--- config.mk ---
export PLATFORM = ihp-sg13g2
export DESIGN_NAME = mfm_sector_parser
export DESIGN_NICKNAME = d
export VERILOG_FILES = /design/src/rtl/mfm_sector_parser.sv
export SDC_FILE = /design/constraint.sdc
export NUM_CORES = 1
export LEC_CHECK = 0
export BUFFER_PORTS_ARGS = -buffer_cell sg13g2_buf_2
export CAP_MARGIN = 40
export CORE_UTILIZATION = 45
export DETAILED_ROUTE_END_ITERATION = 6
export HOLD_SLACK_MARGIN = 0.05
export PLACE_DENSITY = 0.76
export SYNTH_ARGS = -nofsm -noshare
export SYNTH_HDL_FRONTEND = slang
export SYNTH_SLANG_ARGS = --single-unit
--- constraint.sdc ---
create_clock -name clk -period 1.56 [get_ports clk]
set_clock_uncertainty 0.15 [all_clocks]
set_input_delay 0 -clock clk [delete_from_list [all_inputs] [get_ports clk]]
set_output_delay 0 -clock clk [all_outputs]
set_load 0.03 [all_outputs]
--- src/rtl/mfm_sector_parser.sv ---
// MFM sector parser: frames ID and data fields from the sync decoder byte
// stream, extracts C/H/R/N, checks CRC-16/CCITT and streams payload bytes.
module mfm_sector_parser #(
  parameter int unsigned MAX_SIZE_CODE = 3,
  parameter logic [15:0] CRC_PRESET    = 16'hCDB4
) (
  input  logic        clk,
  input  logic        reset,
  input  logic        enable,
  input  logic [7:0]  byte_in,
  input  logic        byte_valid,
  input  logic        am_detected,
  input  logic [1:0]  am_type,
  output logic        id_valid,
  output logic [7:0]  id_cyl,
  output logic [7:0]  id_head,
  output logic [7:0]  id_sector,
  output logic [7:0]  id_size,
  output logic        id_crc_ok,
  output logic [7:0]  data_byte,
  output logic        data_byte_valid,
  output logic [13:0] data_index,
  output logic        data_done,
  output logic        data_crc_ok,
  output logic        data_deleted,
  output logic        orphan_dam,
  output logic        field_abort
);

  typedef enum logic [1:0] {IDLE, ID_FIELD, DATA_FIELD} state_t;

  localparam logic [7:0] MAX_N = 8'(MAX_SIZE_CODE);

  function automatic logic [15:0] crc_step(input logic [15:0] crc_cur, input logic [7:0] data);
    logic [15:0] c;
    c = crc_cur ^ {data, 8'h00};
    for (int unsigned i = 0; i < 8; i++) begin
      c = c[15] ? ({c[14:0], 1'b0} ^ 16'h1021) : {c[14:0], 1'b0};
    end
    return c;
  endfunction

  state_t      state, next_state;
  logic [14:0] count, next_count;
  logic [15:0] crc, next_crc;
  logic        id_good, next_id_good;
  logic [7:0]  fld_cyl, fld_head, fld_sector, fld_size;
  logic [7:0]  next_fld_cyl, next_fld_head, next_fld_sector, next_fld_size;
  logic        next_id_valid, next_id_crc_ok;
  logic [7:0]  next_id_cyl, next_id_head, next_id_sector, next_id_size;
  logic [7:0]  next_data_byte;
  logic        next_data_byte_valid, next_data_done, next_data_crc_ok, next_data_deleted;
  logic [13:0] next_data_index;
  logic        next_orphan_dam, next_field_abort;
  logic [15:0] crc_byte, crc_am;
  logic [2:0]  size_eff;
  logic [14:0] len;

  // ID bytes collect in fld_* and are published to id_* only when the field
  // completes, so id_* hold their last completed value across partial fields.
  always_comb begin
    next_state           = state;
    next_count           = count;
    next_crc             = crc;
    next_id_good         = id_good;
    next_fld_cyl         = fld_cyl;
    next_fld_head        = fld_head;
    next_fld_sector      = fld_sector;
    next_fld_size        = fld_size;
    next_id_valid        = 1'b0;
    next_id_crc_ok       = id_crc_ok;
    next_id_cyl          = id_cyl;
    next_id_head         = id_head;
    next_id_sector       = id_sector;
    next_id_size         = id_size;
    next_data_byte       = data_byte;
    next_data_byte_valid = 1'b0;
    next_data_index      = data_index;
    next_data_done       = 1'b0;
    next_data_crc_ok     = data_crc_ok;
    next_data_deleted    = data_deleted;
    next_orphan_dam      = 1'b0;
    next_field_abort     = 1'b0;

    crc_byte = crc_step(crc, byte_in);
    crc_am   = crc_step(CRC_PRESET, byte_in);
    size_eff = (id_size > MAX_N) ? MAX_N[2:0] : id_size[2:0];
    len      = 15'd128 << size_eff;

    if (!enable) begin
      if (state != IDLE) next_field_abort = 1'b1;
      next_state   = IDLE;
      next_id_good = 1'b0;
    end else if (byte_valid) begin
      if (am_detected) begin
        if (state != IDLE) next_field_abort = 1'b1;
        next_state = IDLE;
        next_crc   = crc_am;
        next_count = '0;
        if (am_type == 2'b01) begin
          next_state   = ID_FIELD;
          next_id_good = 1'b0;
        end else if (am_type[1]) begin
          if (id_good) begin
            next_state        = DATA_FIELD;
            next_data_deleted = am_type[0];
            next_id_good      = 1'b0;
          end else begin
            next_orphan_dam = 1'b1;
          end
        end
      end else begin
        unique case (state)
          ID_FIELD: begin
            next_crc   = crc_byte;
            next_count = count + 15'd1;
            unique case (count)
              15'd0: next_fld_cyl    = byte_in;
              15'd1: next_fld_head   = byte_in;
              15'd2: next_fld_sector = byte_in;
              15'd3: next_fld_size   = byte_in;
              15'd5: begin
                next_id_valid  = 1'b1;
                next_id_crc_ok = (crc_byte == 16'h0000);
                next_id_good   = (crc_byte == 16'h0000);
                next_id_cyl    = fld_cyl;
                next_id_head   = fld_head;
                next_id_sector = fld_sector;
                next_id_size   = fld_size;
                next_state     = IDLE;
              end
              default: ;
            endcase
          end
          DATA_FIELD: begin
            next_crc   = crc_byte;
            next_count = count + 15'd1;
            if (count < len) begin
              next_data_byte_valid = 1'b1;
              next_data_byte       = byte_in;
              next_data_index      = count[13:0];
            end
            if (count == len + 15'd1) begin
              next_data_done   = 1'b1;
              next_data_crc_ok = (crc_byte == 16'h0000);
              next_state       = IDLE;
            end
          end
          default: ;
        endcase
      end
    end
  end

  // State and registered outputs.
  always_ff @(posedge clk) begin
    if (reset) begin
      state           <= IDLE;
      count           <= '0;
      crc             <= '1;
      id_good         <= 1'b0;
      fld_cyl         <= '0;
      fld_head        <= '0;
      fld_sector      <= '0;
      fld_size        <= '0;
      id_valid        <= 1'b0;
      id_crc_ok       <= 1'b0;
      id_cyl          <= '0;
      id_head         <= '0;
      id_sector       <= '0;
      id_size         <= '0;
      data_byte       <= '0;
      data_byte_valid <= 1'b0;
      data_index      <= '0;
      data_done       <= 1'b0;
      data_crc_ok     <= 1'b0;
      data_deleted    <= 1'b0;
      orphan_dam      <= 1'b0;
      field_abort     <= 1'b0;
    end else begin
      state           <= next_state;
      count           <= next_count;
      crc             <= next_crc;
      id_good         <= next_id_good;
      fld_cyl         <= next_fld_cyl;
      fld_head        <= next_fld_head;
      fld_sector      <= next_fld_sector;
      fld_size        <= next_fld_size;
      id_valid        <= next_id_valid;
      id_crc_ok       <= next_id_crc_ok;
      id_cyl          <= next_id_cyl;
      id_head         <= next_id_head;
      id_sector       <= next_id_sector;
      id_size         <= next_id_size;
      data_byte       <= next_data_byte;
      data_byte_valid <= next_data_byte_valid;
      data_index      <= next_data_index;
      data_done       <= next_data_done;
      data_crc_ok     <= next_data_crc_ok;
      data_deleted    <= next_data_deleted;
      orphan_dam      <= next_orphan_dam;
      field_abort     <= next_field_abort;
    end
  end

endmodule

* Word level (Yosys, flattened, before mapping)
Index checks and enable logic that the tools add are counted.
** Operators by class
- Reductions and logical operators :: 23
- Multiplexer cells :: 41
- Magnitude comparators :: 2
- Equal/unequal tests :: 11
- $add $sub $neg :: 2
- Shift-type cells :: 1
- Bitwise logic cells :: 25
** Operators by type and width (count)
- $mux W13 :: 16
- $not A3 Y3 :: 16
- $reduce_and A5 Y1 :: 7
- $mux W16 :: 2
- $add A15 B1 Y15 const B :: 2
- $eq A15 B2 Y1 const B :: 2
- $mux W15 :: 2
- $logic_not A16 Y1 :: 1
- $xor A16 B16 Y16 :: 1
- $eq A15 B1 Y1 const B :: 1
- $eq A15 B15 Y1 :: 1
- $eq A15 B3 Y1 const B :: 1
- $logic_not A15 Y1 :: 1
- $lt A15 B15 Y1 :: 1
- $shl A8 B3 Y15 const A :: 1
- $mux W1 :: 13
- $mux W2 :: 6
- $reduce_or A5 Y1 :: 2
- $not A9 Y9 :: 1
- $gt A8 B2 Y1 const B :: 1
- $reduce_and A4 Y1 :: 2
- $reduce_bool A2 Y1 :: 4
- $not A1 Y1 :: 7
- $ne A3 B3 Y1 const B :: 2
- 10 further kinds :: 12
** Word-level totals
- Register bits :: 128

* Longest topological paths before layout
Gate-level depths: netlist of the first run.
- Depth after elaboration :: 21
- Gate-level depth with buffers :: 10
- Gate-level depth less buffers :: 6

* Worst setup path after synthesis of the first run
OpenSTA, ideal clock, no wires.
- Path kind :: register to register
- Start point :: reg count[12]
- End point :: reg fld_cyl[0]
- Setup slack :: 0.023 ns
- Library setup time :: 0.124 ns
- Data arrival time :: 1.262 ns
- Required time :: 1.286 ns
- Cell stages (with the launch flop) :: 10
- Period minus slack after synthesis :: 1.537 ns
- Path through :: dfrbpq_1 or4_1 buf_2 nand3b_1 nor4_2 buf_8 nand2b_2 buf_8 mux2_1 nor2b_1
** Between the ends
- Longest elaborated chain between the ends :: 2
** RTL lines
- from (decl) :: RTL line 44 : logic [14:0] count, next_count;
- from (signal assigned) :: RTL line 182 : count <= next_count;
- $logic_not A15 Y1 :: RTL line 117 : unique case (count)
- $reduce_and A5 Y1 (no source line)
- to (signal assigned) :: RTL line 185 : fld_cyl <= next_fld_cyl;
- to (decl) :: RTL line 47 : logic [7:0] fld_cyl, fld_head, fld_sector, fld_size;
No other way between the ends.
A chain may end at the register's enable or synchronous reset.

* Worst setup path in the final report of the first run
- Start point :: reg count[3]
- End point :: reg fld_sector[6]
** Between the ends
- Longest elaborated chain between the ends :: 2
** RTL lines
- $eq A15 B2 Y1 :: RTL line 117
- $reduce_and A5 Y1 (no source line)
- to (signal assigned) :: RTL line 187 : fld_sector <= next_fld_sector;
- to (decl) :: RTL line 47
No other way between the ends.

==> impl_results.md, run 1 <==
* Status: complete, but fails checks
* Failing checks: fanout limit, setup timing
* Nets at around 1000
* Area share of and/or/nand/nor cells after synthesis at a little over a fifth
* # Taps at 0
* Average size of a mapped cell at around 17 µm²
* Max_cap viols at 0
* Logic pwr share at 4.2%
* Reg2Reg Depth at 9
* Final Critical Period at roughly 1600 ps
* Post-synth cell types at 34
* Diode count at 0
* Req. time, crit path at around 1700 ps
* Share of the yosys chip area belonging to registers at a little over half
* Crit path kind: flip-flop to flip-flop
* Final WS setup at -48.9 ps
* Yosys top cell area share at a little over half
* Via Count at between 5000 and 6000
* CTS tree: done
* Yosys warns at 1
* Gr usage total at 7.75%
* Cell count after synthesis at ~700
* Max-fanout violation count at 1
* Max_slew headroom at about nine tenths
* Drt first pass iters at 4
* CP startpoint kind: flip-flop
* Net Sw Frac at 16.0%
* Commonest non-fill, non-tap cell in the layout: nand2_1
* GP Congestion at 0.487
* Internal power at 0.00762 W
* Maximum clock frequency at approximately 620 MHz
* CP Capture Type: flip-flop
* Worst hold slack at ~110 ps
* Post-DP HPWL at about 17000 µm
* Maximum vdd drop at 13.1 mV
* CTS max path bufs at 3
* Period utilization at 103%
* Seq pwr share at around 49%
* Initial DRC Count at about 250
* P_leak at 728 nW
* Worst min-delay path class: primary input to flip-flop
* Die area at ~39000 µm²
* I/O pins at 77
* Netlist Area Pre-Place at 12000 µm²
* Sink Count at 128
* Die Height at between 150 and 200 µm
* Die Wd at slightly below 200 µm
* Num rows at between 40 and 50
* Clk pwr share at between 40% and 50%
* Vias per cell at 5.41
* Area of the multi-input gates at approximately 5200 µm²
* Setup violators final at 8
* Area growth, synth to finish at 33.3%
* Sw Pwr at ~0.0015 W
* GR Overflow Total at 0
* Final hold vios at 0
* Clock latency at the later pin of the worst-skew pair at between 300 and 400 ps
* Top cells by area, synth: dfrbpq_1, nand2_1, mux2_1, a21oi_1, xnor2_1
* Antenna Violating Nets Remaining at 0
* Vias in the first global route at 5652
* Flops & latches, synth at about 130
* FILL cells at between 1000 and 1500
* Hold depth at 3
* Drt total wl at 23200 µm
* Clock-pin slew on the worst setup and hold paths at 20 ps
* RSZ-0062 raised after global routing: yes
* Largest family of logic cells by synthesized area: simple AND/OR/NAND/NOR gates
* Layout cell share with drive strength beyond 1 at between 10% and 20%
* Clk root buf: buf_8
* H-tree depth at 5
* Most frequent cells in the layout: nand2_1, tiehi, dfrbpq_1
* Final Max Slew Viols at 0
* First-pass GRT wire length at 35700 µm
* Largest net degree at the start of global routing at 17
* Pwr/cell area at approximately 570 nW/µm²
* Multiplexer share of the synthesized area at just under 5%
* CORE AREA at 25800 µm²
* Critical path arrival at 1700 ps
* XOR/XNOR Fraction of Synth Area at under 10%
* Num CTS Buffers at 49
* Register area at 6280 µm²
* Worst Path Max Fanout at 8
* Compound-Gate Fraction of Synth Area at between 7 and 8%
* Antenna violations before repair at 0
* DR WL/cell at between 20 and 25 µm
* Placement Setup Slack at -43.7 ps
* Synth area leader: dfrbpq_1
* DR DRC count at 0
* IO Port Bufs at 76
* Starting Density at a little under half
* Worst slew pin tran at between 200 and 300 ps
-- sequential cells by signal (all words and copies together), names as in the netlist, 2 cells and up --
register    cells
fld_size        8
id_sector       8
fld_sector      8
id_cyl          8
crc            16
fld_cyl         8
data_index     14
id_size         8
state           2
count          15
data_byte       8
fld_head        8
id_head         8
-- worst max-delay path, stage by stage (launching register included) --
cell,delay (ps)
dfrbpq_1,200
nor4_2,160
buf_2,110
nand3b_1,150
nor4_2,220
buf_1,130
buf_2,100
buf_8,80
nand3_1,110
a21oi_1,90
-- cells by family (layout without fill, tap and decap cells) --
kind of cell / after synthesis / after routing
other: 1 / 128
AND/OR/NAND/NOR: 304 / 304
AO/OA/AOI/OAI: 100 / 100
flip-flops: 128 / 128
multiplexers: 32 / 32
buffers and inverters: 69 / 270
XOR/XNOR: 61 / 61
-- power by group through the flow --
stage,clock network (W),logic [W],registers [W]
after floorplan,0,0.000262,0.00447
after global placement,0,0.000332,0.00448
after detailed placement,0,0.000336,0.00448
after CTS,0.00429,0.000364,0.00445
after global routing,0.00446,0.000416,0.00445
final,0.00425,0.000378,0.00445
-- Yosys cell counts (all sizes together) --
master,number
nand2,132
dfrbpq,128
a21oi,63
buf,61
nor2,37
nor2b,36
xnor2,34
mux2,32
xor2,27
o21ai,24
nor4,18
nand3,17
nand2b,12
or2,11
and2,10
inv,8
nand4,8
nor3,8
a22oi,6
or4,6
a21o,4
and3,4
a221oi,3
nand3b,3
and4,1
or3,1
tiehi,1
-- through the flow --
step | std cells | setup TNS, ps | util (%) | power, W | instance area, µm²
2_1_floorplan | 822 | 0 | - | 0.00474 | 12900
3_3_place_gp | 939 | 0 | 53.6 | 0.00481 | 13800
3_5_place_dp | 939 | -202 | 53.6 | 0.00482 | 13800
4_1_cts | 1007 | 0 | 60.6 | 0.00910 | 15700
5_1_grt | 1023 | -2100 | 61.9 | 0.00932 | 16000
6_report | 1023 | -253 | 61.9 | 0.00908 | 16000
-- per-layer routing --
metal	global-route usage (%)	wire, µm	up-vias
Metal5	0	0	-
Metal4	0.102	614	0
Metal3	12.0	9640	107
Metal2	19.8	12900	2483
Metal1	-	-	2949
-- what timing repair did --
item	4_1_cts	5_1_grt
hold buffers	17	0
resized for setup	2	37
pin swaps	1	14
endpoints found under the setup margin	7	95
setup buffers	2	17
endpoints found under the hold margin	94	0
-- cell type report --
cell class	instances	area share [%]
tie	128	5.81
timing repair buffer	213	12.9
sequential	128	39.3
multi-input combinational	497	32.3
inverter	8	0.272
clock buffer	49	9.41
-- final timing paths --
check | endpoint | slack (ps) | from
max | fld_sector[6] | -50 | count[3]
min | crc[3] | 110 | reset
max reg2reg | fld_sector[6] | -50 | count[3]
min reg2reg | data_index[12] | 110 | data_index[12]
Note: power is estimated with default switching activity, not from simulation.
==> run 2, diff against run 1 <==
Settings changed: CORE_UTILIZATION 45 to 40, PLACE_DENSITY 0.76 to 0.69.
Clock period 1.56 ns to 1.3 ns, I/O delays scaled along.
==> impl_results.md, run 2 (same netlist as run 1, synthesis figures left out) <==
* Area growth, synth to finish at 49.2%
* Biggest register: crc
* Period utilization at 117% (+14 points)
* Crit-path slowest cell: or4_1
* IO Port Bufs at 76 (unchanged)
* Drt first pass iters at 4 (unchanged)
* GR Overflow Total at 0 (unchanged)
* Post-DP HPWL at 18200 µm (+9.6%)
* Placement Setup Slack at -248 ps (-204 ps)
* Vias per cell at 5.19 (-4.1%)
* Flip-flop count of the largest register after layout at 16 (unchanged)
* # Taps at 0 (unchanged)
* I/O pins at 77 (unchanged)
* Status: complete, but fails checks
* Placed cell count at 1011 (+7.7%)
* Sink Count at 128 (unchanged)
* Crit path kind: flip-flop to flip-flop
* Final Max Slew Viols at 0 (unchanged)
* CP most frequent cell: buf_4
* Num rows at 45 (+7.1%)
* Num CTS Buffers at 49 (unchanged)
* Vias in the first global route at 5997 (+6.1%)
* Dpl cell area at 14600 µm² (+5.5%)
* Die Height at 208 µm (+5.0%)
* Final hold vios at 0 (unchanged)
* Antenna Violating Nets Remaining at 0 (unchanged)
* Non-filler cells, final at 1118 (+9.3%)
* Final setup TNS at -17290 ps (-17040 ps)
* CORE AREA at 29400 µm² (+14%)
* Die Wd at 208 µm (+5.0%)
* Largest net degree at the start of global routing at 17 (unchanged)
* Die area at 43300 µm² (+10%)
* GP Congestion at 0.500 (+2.5%)
* Layout cell share with drive strength beyond 1 at 29.5% (+11 points)
* Most frequent cells in the layout: buf_1, tiehi, dfrbpq_1
* P_leak at 862 nW (+18%)
* Req. time, crit path at 1380 ps (-270 ps)
* DR DRC count at 0 (unchanged)
* Pwr/cell area at 617 nW/µm² (+8.7%)
* Via Count at 5806 (+4.8%)
* RSZ-0062 raised after global routing: yes
* Clock latency at the later pin of the worst-skew pair at 370 ps (about the same)
* First-pass GRT wire length at 38600 µm (+8.3%)
* Clk root buf: buf_8
* CP startpoint kind: flip-flop
* CTS max path bufs at 3 (unchanged)
* Worst slew pin tran at 283 ps (+10.9 ps)
* Fin area at 17900 µm² (+12%)
* Setup violators final at 113 (+105)
* Commonest non-fill, non-tap cell in the layout: buf_1
* Maximum clock frequency at 658 MHz (+5.9%)
* Failing checks: fanout limit, setup timing
* Clock-pin slew on the worst setup and hold paths at 20 ps (about the same)
* Largest registers: crc: 16 flops, count: 15 flops, data_index: 14 flops
* Critical path, cell by cell: or4_1, buf_4, buf_2, nor4_2, buf_4, buf_8, nand2_1, a21oi_1
* Max_cap viols at 0 (unchanged)
* Final WS setup at -219 ps (-170 ps)
* Drt total wl at 25400 µm (+9.8%)
* CP Capture Type: flip-flop
* Gr usage total at 7.73% (-0.022 points)
* Final Critical Period at 1520 ps (-89.8 ps)
* Worst Path Max Fanout at 8 (unchanged)
* Antenna violations before repair at 0 (unchanged)
* Worst min-delay path class: primary input to flip-flop
* Starting Density at 40.8% (-5.6 points)
* Maximum vdd drop at 12.4 mV (-5.7%)
* Max_slew headroom at 88.7% (-0.43 points)
* Critical path arrival at 1600 ps (-100 ps)
* Diode count at 0 (unchanged)
* H-tree depth at 5 (unchanged)
* CTS tree: done
* FILL cells at 1489 (+15%)
* Design Power at 0.0110 W (+22%)
* Crit-path max cell delay at 220 ps (about the same)
* Nets at 1132 (+8.8%)
* Max-fanout violation count at 1 (unchanged)
* DR WL/cell at 22.7 µm (+0.45%)
* Initial DRC Count at 267 (+5.1%)
[run 2: cell types whose count changed in the layout (fill, tap and decap cells not counted), sizes merged]
cell  delta
buf     +95
[run 2: timing repair]
action                                 CTS  global route
pin swaps                               30            57
cloned                                   0             0
setup buffers                           24            22
setup endpoints to repair              124           124
resized for setup                       73           121
endpoints found under the hold margin  101             0
hold buffers                            17             0
[run 2: final timing paths]
kind / from / endpoint / slack [ps] / cells past startpoint
worst max-delay path: count[11] / id_head[7] / -220 / 8
worst min-delay path: reset / state[0] / 110 / 4
worst max register to register: count[11] / id_head[7] / -220 / 8
worst min register to register: data_index[10] / data_index[10] / 120 / 1
[run 2: power breakdown]
group / switching (W) / internal (W) / total [W]
Combinational: 0.000307 / 0.000254 / 0.000562
Clock: 0.00148 / 0.00367 / 0.00515
Sequential: 0.0000158 / 0.00532 / 0.00533
[run 2: layout make-up]
type | instances | area, µm² | share of cell area [%]
inverters | 8 | 56.2 | 0.314
repair buffers | 305 | 3500 | 19.6
flip-flops and latches | 128 | 6290 | 35.2
multi-input cells | 497 | 5590 | 31.3
clock buffers | 52 | 1530 | 8.53
tie cells | 128 | 929 | 5.19
[run 2: layer usage]
layer	vias to the layer above	GRT usage [%]	routed length (µm)
Metal2	2542	19.9	14300
Metal1	3139	-	-
Metal4	0	0.133	848
Metal5	-	0	0
Metal3	125	11.8	10300
[run 2: metrics by stage]
| step | utilization (%) | hold slack (ps) |
|---|---|---|
| CTS | 57.8 | 97.9 |
| global route | 60.9 | 119 |
| floorplan | - | -59.7 |
| detailed placement | 49.7 | 40.1 |
| finish | 60.9 | 110 |
| global placement | 49.7 | 39.6 |
[run 2: critical path: cells and delay by family (launching register included)]
kind / cells / cell delay, ps
buffers and inverters: 4 / 480
flip-flops: 1 / 180
AO/OA/AOI/OAI: 1 / 90
AND/OR/NAND/NOR: 3 / 490
==> run 3, diff against run 2 <==
Settings changed: PLACE_DENSITY 0.69 to 0.67.
Clock period 1.3 ns to 1.8 ns, I/O delays scaled along.
==> impl_results.md, run 3 (same netlist as run 1, synthesis figures left out) <==
* # Taps at 0 (unchanged)
* Max_cap viols at 0 (unchanged)
* Placement Setup Slack at 99.2 ps (+347 ps)
* Num rows at 45 (unchanged)
* Hold depth at 1 (-3)
* RSZ-0062 raised after global routing: no
* CP Capture Type: flip-flop
* Setup crit start: id_size[2]
* GP Congestion at 0.507 (+1.5%)
* Non-filler cells, final at 985 (-12%)
* Final Max Slew Viols at 0 (unchanged)
* Final setup TNS at 0 ps (+17290 ps)
* Area growth, synth to finish at 28.6%
* DR WL/cell at 23.1 µm (+1.7%)
* Sink Count at 128 (unchanged)
* Die Wd at 208 µm (unchanged)
* Via Count at 5197 (-10%)
* Largest net degree at the start of global routing at 17 (unchanged)
* Final hold vios at 0 (unchanged)
* Worst Path Max Fanout at 4 (-4)
* H-tree depth at 5 (unchanged)
* WL Metal2 at 12700 µm (-11%)
* Worst reg2reg setup slack at 80 ps (+300 ps)
* Initial DRC Count at 185 (-31%)
* Pwr/cell area at 511 nW/µm² (-17%)
* Commonest non-fill, non-tap cell in the layout: nand2_1
* CTS max path bufs at 3 (unchanged)
* Biggest register: crc
* Gr usage total at 7.26% (-0.47 points)
* CTS tree: done
* Clock-pin slew on the worst setup and hold paths at 20 ps (about the same)
* Placed cell count at 912 (-9.8%)
* Antenna Violating Nets Remaining at 0 (unchanged)
* Largest registers: crc: 16 flops, count: 15 flops, data_index: 14 flops
* Maximum clock frequency at 582 MHz (-12%)
* Critical path arrival at 1820 ps (+220 ps)
* IO Port Bufs at 76 (unchanged)
* Vias per cell at 5.28 (+1.6%)
* Period utilization at 95.4% (-21 points)
* Req. time, crit path at 1900 ps (+520 ps)
* Design Power at 0.00788 W (-29%)
* Critical path capture point: state[1]
* Max_slew headroom at 89.1% (+0.44 points)
* DR DRC count at 0 (unchanged)
* Nets at 1002 (-11%)
* Max-fanout violation count at 1 (unchanged)
* CP startpoint kind: flip-flop
* First-pass GRT wire length at 36100 µm (-6.4%)
* Status: complete, but fails checks
* Drt first pass iters at 4 (unchanged)
* Maximum vdd drop at 13.8 mV (+12%)
* Setup violators final at 0 (-100%)
* Worst slew pin tran at 272 ps (-10.9 ps)
* Reg2Reg Depth at 8 (unchanged)
* Num CTS Buffers at 49 (unchanged)
* Die area at 43300 µm² (unchanged)
* Hold wc startpoint: data_index[13]
* Worst min-delay path class: flip-flop to flip-flop
* I/O pins at 77 (unchanged)
* Antenna violations before repair at 0 (unchanged)
* Post-DP HPWL at 16900 µm (-7.3%)
* Clock latency at the later pin of the worst-skew pair at 380 ps (about the same)
* Clk root buf: buf_8
* Most frequent cells in the layout: nand2_1, tiehi, dfrbpq_1
* Flip-flop count of the largest register after layout at 16 (unchanged)
* P_leak at 961 nW (+11%)
* Final WS setup at 83.1 ps (+302 ps)
* Layout cell share with drive strength beyond 1 at 14.6% (-15 points)
* Diode count at 0 (unchanged)
* DR WL Metal3 at 9870 µm (-4.3%)
* Final Critical Period at 1720 ps (+198 ps)
* RR Startpoint: id_size[2]
* Vias in the first global route at 5541 (-7.6%)
* Capture point of the worst reg-to-reg path: state[1]
* Metal4 routed WL at 224 µm (-74%)
* CORE AREA at 29400 µm² (unchanged)
* Drt total wl at 22800 µm (-10%)
* Die Height at 208 µm (unchanged)
* GR Overflow Total at 0 (unchanged)
* Crit path kind: flip-flop to flip-flop
* Starting Density at 40.8% (unchanged)
* Failing checks: fanout limit
[run 3: final cells by class]
type	count	area [µm²]
fillers	1683	14000
flip-flops and latches	128	6270
multi-input cells	497	5060
repair buffers	175	1610
clock buffers	49	1500
tie cells	128	929
inverters	8	43.5
[run 3: stage by stage]
stage               util [%]  hold slack, ps  instance area [µm²]
detailed placement      46.0            52.4                13500
CTS                     52.3             113                15400
floorplan                  -           -59.7                12900
finish                  52.5             118                15400
global route            52.5             108                15400
global placement        46.0            47.1                13500
[run 3: power breakdown]
part | internal (W) | switching (W)
Combinational | 0.000133 | 0.000184
Clock | 0.00263 | 0.00107
Sequential | 0.00384 | 0.0000177
[run 3: layer usage]
layer   global-route usage [%]  part of all wire [%]
Metal5                       0                     0
Metal4                       0                  0.98
Metal3                    11.6                    43
Metal2                    18.1                    56
[run 3: worst max-delay path: stages (launching register included)]
cell and delay (ps):
dfrbpq_1 190, nor4_2 140, buf_2 120, nand2_1 70, or4_1 210, a221oi_1 180, o21ai_1 80, dlygate4sd3_1 380
and2_1 70
[run 3: what timing repair did]
item                       4_1_cts  5_1_grt
setup buffers                    0        4
setup endpoints to repair        0       26
resized for setup                0        6
hold endpoints to repair        97        0
hold buffers                    21        0
[run 3: worst min-delay path by stage]
stage	to
final	data_index[13]
after CTS	fld_head[2]
after global placement	orphan_dam
after detailed placement	orphan_dam
after floorplan	orphan_dam
after global routing	fld_size[2]
